<file path="config.mk">
export PLATFORM = ihp-sg13g2
export DESIGN_NAME = dmem_arbiter
export DESIGN_NICKNAME = d
export VERILOG_FILES = /design/src/rtl/dmem_arbiter_pkg.sv /design/src/rtl/dmem_arbiter_rr.sv /design/src/rtl/dmem_arbiter.sv
export SDC_FILE = /design/constraint.sdc
export NUM_CORES = 1
export LEC_CHECK = 0
export BUFFER_PORTS_ARGS = -buffer_cell sg13g2_buf_2
export CORE_ASPECT_RATIO = 1.5
export CORE_MARGIN = 35
export CORE_UTILIZATION = 25
export DETAILED_ROUTE_END_ITERATION = 12
export PLACE_DENSITY = 0.76
export SLEW_MARGIN = 20
export SYNTH_ARGS = -nofsm -noshare
export SYNTH_HDL_FRONTEND = slang
export SYNTH_SLANG_ARGS = --single-unit
</file>
<file path="constraint.sdc">
create_clock -name clk -period 3.3 [get_ports clk]
set_input_delay 0.825 -clock clk [delete_from_list [all_inputs] [get_ports clk]]
set_output_delay 0.825 -clock clk [all_outputs]
set_load 0.05 [all_outputs]
</file>
<file path="src/rtl/dmem_arbiter_pkg.sv">
// Shared types and constants for the data-memory port arbiter.
package dmem_arbiter_pkg;

    localparam int unsigned DATA_W          = 32;
    localparam int unsigned BE_W            = 4;
    localparam int unsigned ADDR_W_MAX      = 32;
    localparam int unsigned DMEM_RD_LATENCY = 1;

    localparam int unsigned REQ_LSU = 0;
    localparam int unsigned REQ_DBG = 1;

    typedef struct packed {
        logic [ADDR_W_MAX-1:0] addr;
        logic [BE_W-1:0]       we;
        logic [DATA_W-1:0]     wdata;
    } arb_req_t;

endpackage

</file>
<file path="src/rtl/dmem_arbiter_rr.sv">
// Combinational round-robin pick: first valid index at or after ptr, wrapping.
module rr_arbiter #(
    parameter  int unsigned N  = 2,
    localparam int unsigned IW = (N > 1) ? $clog2(N) : 1
) (
    input  logic [N-1:0]  valid,
    input  logic [IW-1:0] ptr,
    output logic [N-1:0]  grant,
    output logic [IW-1:0] grant_idx,
    output logic          grant_any
);

    always_comb begin
        int unsigned idx;
        idx       = 0;
        grant     = '0;
        grant_idx = '0;
        grant_any = 1'b0;
        for (int unsigned k = 0; k < N; k++) begin
            idx = (32'(ptr) + k) % N;
            if (!grant_any && valid[idx]) begin
                grant[idx] = 1'b1;
                grant_idx  = IW'(idx);
                grant_any  = 1'b1;
            end
        end
    end

endmodule

</file>
<file path="src/rtl/dmem_arbiter.sv">
// Round-robin sharing of the single synchronous data-memory port between
// N_REQ requesters, with a one-cycle response strobe back to the winner.
module dmem_arbiter
    import dmem_arbiter_pkg::*;
#(
    parameter int unsigned N_REQ   = 2,
    parameter int unsigned AW      = 32,
    parameter int unsigned RR_INIT = 0
) (
    input  logic                   clk,
    input  logic                   rst,
    input  logic [N_REQ-1:0]       req_valid,
    output logic [N_REQ-1:0]       req_ready,
    input  logic [N_REQ*AW-1:0]    req_addr,
    input  logic [N_REQ*BE_W-1:0]  req_we,
    input  logic [N_REQ*DATA_W-1:0] req_wdata,
    output logic [N_REQ-1:0]       rsp_valid,
    output logic [DATA_W-1:0]      rsp_rdata,
    output logic [AW-1:0]          d_addr,
    output logic [BE_W-1:0]        d_we,
    output logic [DATA_W-1:0]      d_wr_data,
    input  logic [DATA_W-1:0]      d_rd_data,
    output logic                   busy
);

    localparam int unsigned IW = (N_REQ > 1) ? $clog2(N_REQ) : 1;

    arb_req_t          slot [N_REQ];
    arb_req_t          sel;
    logic [N_REQ-1:0]  valid_gated;
    logic [N_REQ-1:0]  grant;
    logic [IW-1:0]     grant_idx;
    logic              grant_any;
    logic [IW-1:0]     rr_ptr;
    logic [IW-1:0]     ptr_next;
    logic              rsp_pend;

    for (genvar i = 0; i < N_REQ; i++) begin : g_slot
        assign slot[i].addr  = ADDR_W_MAX'(req_addr[i*AW +: AW]);
        assign slot[i].we    = req_we[i*BE_W +: BE_W];
        assign slot[i].wdata = req_wdata[i*DATA_W +: DATA_W];
    end

    // Nothing is granted (so nothing is written) while reset is held.
    assign valid_gated = rst ? '0 : req_valid;

    rr_arbiter #(.N(N_REQ)) u_rr (
        .valid     (valid_gated),
        .ptr       (rr_ptr),
        .grant     (grant),
        .grant_idx (grant_idx),
        .grant_any (grant_any)
    );

    assign req_ready = grant;
    assign ptr_next  = IW'((32'(grant_idx) + 32'd1) % N_REQ);

    // Idle cycles park the port on the LSU slot with write enables low.
    always_comb begin
        sel       = grant_any ? slot[grant_idx] : slot[REQ_LSU];
        d_addr    = AW'(sel.addr);
        d_wr_data = sel.wdata;
        d_we      = grant_any ? sel.we : '0;
    end

    always_ff @(posedge clk or posedge rst) begin
        if (rst) begin
            rr_ptr    <= IW'(RR_INIT);
            rsp_pend  <= 1'b0;
            rsp_valid <= '0;
        end else begin
            rsp_pend  <= grant_any;
            rsp_valid <= grant;
            if (grant_any) begin
                rr_ptr <= ptr_next;
            end
        end
    end

    // The RAM already registers its read data; pass it straight back.
    assign rsp_rdata = d_rd_data;
    assign busy      = rsp_pend;

endmodule

</file>
# Yosys cells after proc, flatten, opt, wreduce, memory -nomap -nowiden
# Cells that the tools add are included.
# op_classes
muxes,20
bitwise,2
magnitude_cmp,5
n_reduce_logical,4
addsub,2
# ops
op,count
two-way mux 68 bit,4
two-way mux 1 bit,10
two-way mux 2 bit,3
"less-than comparator 1 x 2 -> 1 bit, second input constant",2
two-way mux 4 bit,1
logical AND 1 bit,3
"adder 1 bit, second input constant",2
demux 1 bit (select 1 bit),2
">= comparator 1 bit, second input constant",2
">= comparator 2 bit, second input constant",1
inverter 1 -> 2 bit,1
OR 2 bit,1
logical NOT 1 bit,1
# word_totals
word_cells,36
reg_bits,4

# Longest topological paths before layout
# logic_depth
ltp_word,13
mapped_depth,5

# Modules after synthesis
# From an unflattened synthesis, not the netlist that was laid out.
# hier_totals
hier_cells,127
hier_area_um2,2130.1
# modules_own_cells
mod,area_each_um2,seq_area_each_um2,cells_each,instances
dmem_arbiter,2081.1,196.0,121,1
rr_arbiter,49.0,0.0,6,1

# Worst setup path before layout
# OpenSTA, ideal clock, no wires.
# synth_path
path_kind,input -> output
from,in req_valid[0]
to,out d_addr[0]
arrival_time_ns,1.509
setup_slack_ns,0.966
t_required_ns,2.475
path_buffers,2
stages,5
path_cell_list,nand2b_2 > nor2b_2 > buf_16 > buf_16 > mux2_1
# synth_via
elab_chain_len,12
# synth_rtl
element,line_no,rtl
start: declaration,dmem_arbiter.sv:12,"input logic [N_REQ-1:0] req_valid,"
two-way mux 2 bit *,dmem_arbiter.sv:45,assign valid_gated = rst ? '0 : req_valid;
two-way mux 1 bit (implied by the code) (2 in a row),dmem_arbiter_rr.sv:21,if (!grant_any && valid[idx]) begin
two-way mux 1 bit,dmem_arbiter_rr.sv:21,
logical NOT 1 bit,dmem_arbiter_rr.sv:21,
logical AND 1 bit,dmem_arbiter_rr.sv:21,
two-way mux 1 bit,dmem_arbiter_rr.sv:21,
inverter 1 -> 2 bit (implied by the code),dmem_arbiter.sv:60,sel = grant_any ? slot[grant_idx] : slot[REQ_LSU];
two-way mux 68 bit (implied by the code) (3 in a row),dmem_arbiter.sv:60,
two-way mux 68 bit *,dmem_arbiter.sv:60,
end: declaration,dmem_arbiter.sv:19,"output logic [AW-1:0] d_addr,"
# Mark *: on every way between the ends. The rest lies on a longest branch, timed or not. The select of a mux whose other input is x is not followed.

# Worst setup path after layout
# layout_path
from,in rst
to,out d_addr[15]
# layout_via
elab_chain_len,12
# layout_rtl
element,line_no,rtl
start: declaration,dmem_arbiter.sv:11,"input logic rst,"
two-way mux 2 bit *,dmem_arbiter.sv:45,
two-way mux 1 bit (implied by the code) (2 in a row),dmem_arbiter_rr.sv:21,
two-way mux 1 bit,dmem_arbiter_rr.sv:21,
logical NOT 1 bit,dmem_arbiter_rr.sv:21,
logical AND 1 bit,dmem_arbiter_rr.sv:21,
two-way mux 1 bit,dmem_arbiter_rr.sv:21,
inverter 1 -> 2 bit (implied by the code),dmem_arbiter.sv:60,
two-way mux 68 bit (implied by the code) (3 in a row),dmem_arbiter.sv:60,
two-way mux 68 bit *,dmem_arbiter.sv:60,
# Marks and branches as above.

==> reports/qor.yml <==
status: "finished clean"
gp_routability_congestion: 0.655
totalWireLength_mm: 13.6
internal_power_uw: 235
worst-endpoint-arrival_ns: 1.93
worst-r2r-cell-count: 4
critPathCaptureType: "output pin"
port_buffers: 212
metal3_wirelength_mm: 7.69
detailed_place_hpwl_mm: 12.9
grt_remaining_overflow: 0
avgRoutedWirePerCell_um: 42.9
tritoncts_buffers: 3
row_count: 28
place_ws_ns: 0.533
worst-setup-path-type: "input port to output pin"
syn-num-nets: 301
synth-seq-area-share_pct: 9.33
sequential_share_of_power_pct: 16.6
die-area_mm2: 0.0264
track_usage_pct: 6.49
reg2reg_from: "rr_ptr$_DFFE_PP0P_"
pin_count: 277
timing.slew.headroom_pct: 91.3
grt_antenna_before_repair: 0
cts.repair.resized: 0
number_of_drc_violations_after_detailed_routing_iteration_0: 75
fraction_of_final_layout_cells_with_drive_strength_greater_than_1_pct: 70.8
fin_skew_ns: 0.000209
well_tap_count: 0
leakagePower_nw: 295
route.detailed.vias_per_inst: 4.98
timing.final.max_slew_violations: 0
post-route-period-util_pct: 83.5
insertedDiodeCount: 0
postSynthCellCount: 129
hold_critical_path_depth: 2
synth_area_per_cell_um2: 16.3
fmax_mhz: 363
post-cts-setup-buffer-count: 0
floorplan.die.width_um: 145
rsz0062_at_grt: "no"
fanout_violations: 0
synth_seq_cells: 4
p_sw_share_pct: 45.9
finalCriticalPeriod_ns: 2.76
synth-warning-count: 1
final_cells: 318
post_cts_hold_buffer_count: 0
die_y_um: 182
final_cell_mix: "214 x sg13g2_buf_2, 59 x sg13g2_mux2_1, 11 x sg13g2_buf_1, 8 x sg13g2_nand3_1, 5 x sg13g2_mux2_2"
route.metal4.wl_um: 60
ctsHtreeMaxLevel: 1
clock_power_share_pct: 10.3
fp.coreArea_mm2: 0.00787
layout.cells.most_common: "sg13g2_buf_2"
drc_errors: 0
holdCritStartpoint: "rr_ptr$_DFFE_PP0P_"
clock_path_buffers: 2
max-vdd-ir-drop_mv: 0.898
p_sw_uw: 199
route.vias.total: 1583
worstSkewPairLatency_ns: 0.15
crit_path_start: "rst"
max_capacitance_violation_total: 0
total_power_uw: 434
combined_area_of_all_synthesized_cells_mm2: 0.00210
max_slew.worst_pin.slew_ns: 0.219
area_delta_synth_final_pct: 73.1
grt_first_pass_wirelength_mm: 17.3
cp-start-kind: "input port"
setup-violations-final: 0
wl_metal2_mm: 5.85
final.setup.tns_ns: 0
layout.nets: 492
placedCellCount: 315
power.share.combinational_pct: 73.0
cts.clk_slew.worst_paths_ns: 0.03
cts.root.buffer_cell: "sg13g2_buf_4"
critPathRequiredTime_ns: 2.47
ys_types: 15
synth_area_leader_cell: "sg13g2_mux2_1"
synth_top_area_share_pct: 50.9
synthTopCellsByArea: "sg13g2_mux2_1 51%, sg13g2_buf_16 13%, sg13g2_buf_1 11%"
drtAntennaViolNets: 0
layout.filler_cells: 492
postLayoutSetupSlackWorst_ns: 0.543
tritoncts_num_sinks: 4
largest_net_degree_at_the_start_of_global_routing: 9
stdcell_area_mm2: 0.00364
number_of_global_route_vias_before_repair: 1717
hold_path.class: "flip-flop to flip-flop"
drtPass1Iterations: 4
maximum_net_fanout_on_the_critical_path: 8
cts_tree: "built"
pwr_density_cell_mw_per_mm2: 119
starting_density_pct: 26.7
finalHoldViolations: 0
detailed_place.area_mm2: 0.00359
-- layout make-up --
cell class / instances / area (um^2) / area share [%]
timing repair buffer: 225 / 2020 / 55.6
clock buffer: 3 / 43.5 / 1.20
multi-input combinational: 85 / 1370 / 37.7
sequential: 4 / 196 / 5.39
inverter: 1 / 5.44 / 0.150
-- cells by family (layout without fill, tap and decap cells) --
logic type | after synthesis | count (layout) | synth area share [%]
and+or+nand+nor | 16 | 16 | 7.43
buffers and inverters | 40 | 229 | 25.4
DFF | 4 | 4 | 9.33
muxes | 64 | 64 | 55.7
AOI/OAI and AO/OA | 5 | 5 | 2.16
-- cell usage after synthesis --
| library cell | count |
|---|---|
| sg13g2_buf_1 | 32 |
| sg13g2_and3_1 | 1 |
| sg13g2_inv_1 | 1 |
| sg13g2_mux2_2 | 5 |
| sg13g2_nor2b_2 | 1 |
| sg13g2_nand2_1 | 2 |
| sg13g2_mux2_1 | 59 |
| sg13g2_buf_8 | 1 |
| sg13g2_buf_16 | 6 |
| sg13g2_nor2_1 | 2 |
| sg13g2_dfrbpq_1 | 4 |
| sg13g2_nand3_1 | 8 |
| sg13g2_a21oi_1 | 4 |
| sg13g2_o21ai_1 | 1 |
| sg13g2_nand2b_2 | 2 |
-- worst max-delay path, stage by stage --
cell	delay, ns
sg13g2_buf_2	0.09
sg13g2_nand2b_2	0.12
sg13g2_nor2b_2	0.15
sg13g2_buf_2	0.16
sg13g2_buf_1	0.22
sg13g2_mux2_1	0.21
sg13g2_buf_2	0.15
-- flip-flops by register name, summed over array words and instances, names as in the netlist --
register   cells
busy           1
rr_ptr         1
rsp_valid      2
-- final timing paths --
kind	to	slack (ns)
hold reg to reg	rr_ptr$_DFFE_PP0P_	0.30
setup / recovery	d_addr[15]	0.54
min in group asynchronous	rsp_valid[0]$_DFF_PP0_	1.03
setup reg to reg	rsp_valid[1]$_DFF_PP0_	2.33
max in group asynchronous	rsp_valid[1]$_DFF_PP0_	2.25
hold / removal	rr_ptr$_DFFE_PP0P_	0.30
-- through the flow --
stage	hold slack [ns]	utilization, %
5_1_grt	0.330	46.2
6_report	0.297	46.2
2_1_floorplan	0.270	-
4_1_cts	0.304	46.2
3_3_place_gp	0.292	45.6
3_5_place_dp	0.291	45.6
-- routing by layer --
metal	GRT usage (%)	part of all wire, %
Metal5	0	0.29
Metal3	13.4	56
Metal4	0.0167	0.44
Metal2	12.3	43
-- power groups by stage --
stage / clock, mW / sequential, mW / combinational (mW)
after floorplan: 0 / 0.0764 / 0.253
after global placement: 0 / 0.0726 / 0.315
after detailed placement: 0 / 0.0728 / 0.319
after CTS: 0.0453 / 0.0722 / 0.320
after global routing: 0.0484 / 0.0727 / 0.333
final: 0.0449 / 0.0722 / 0.317
(Power assumes the default switching activity.)
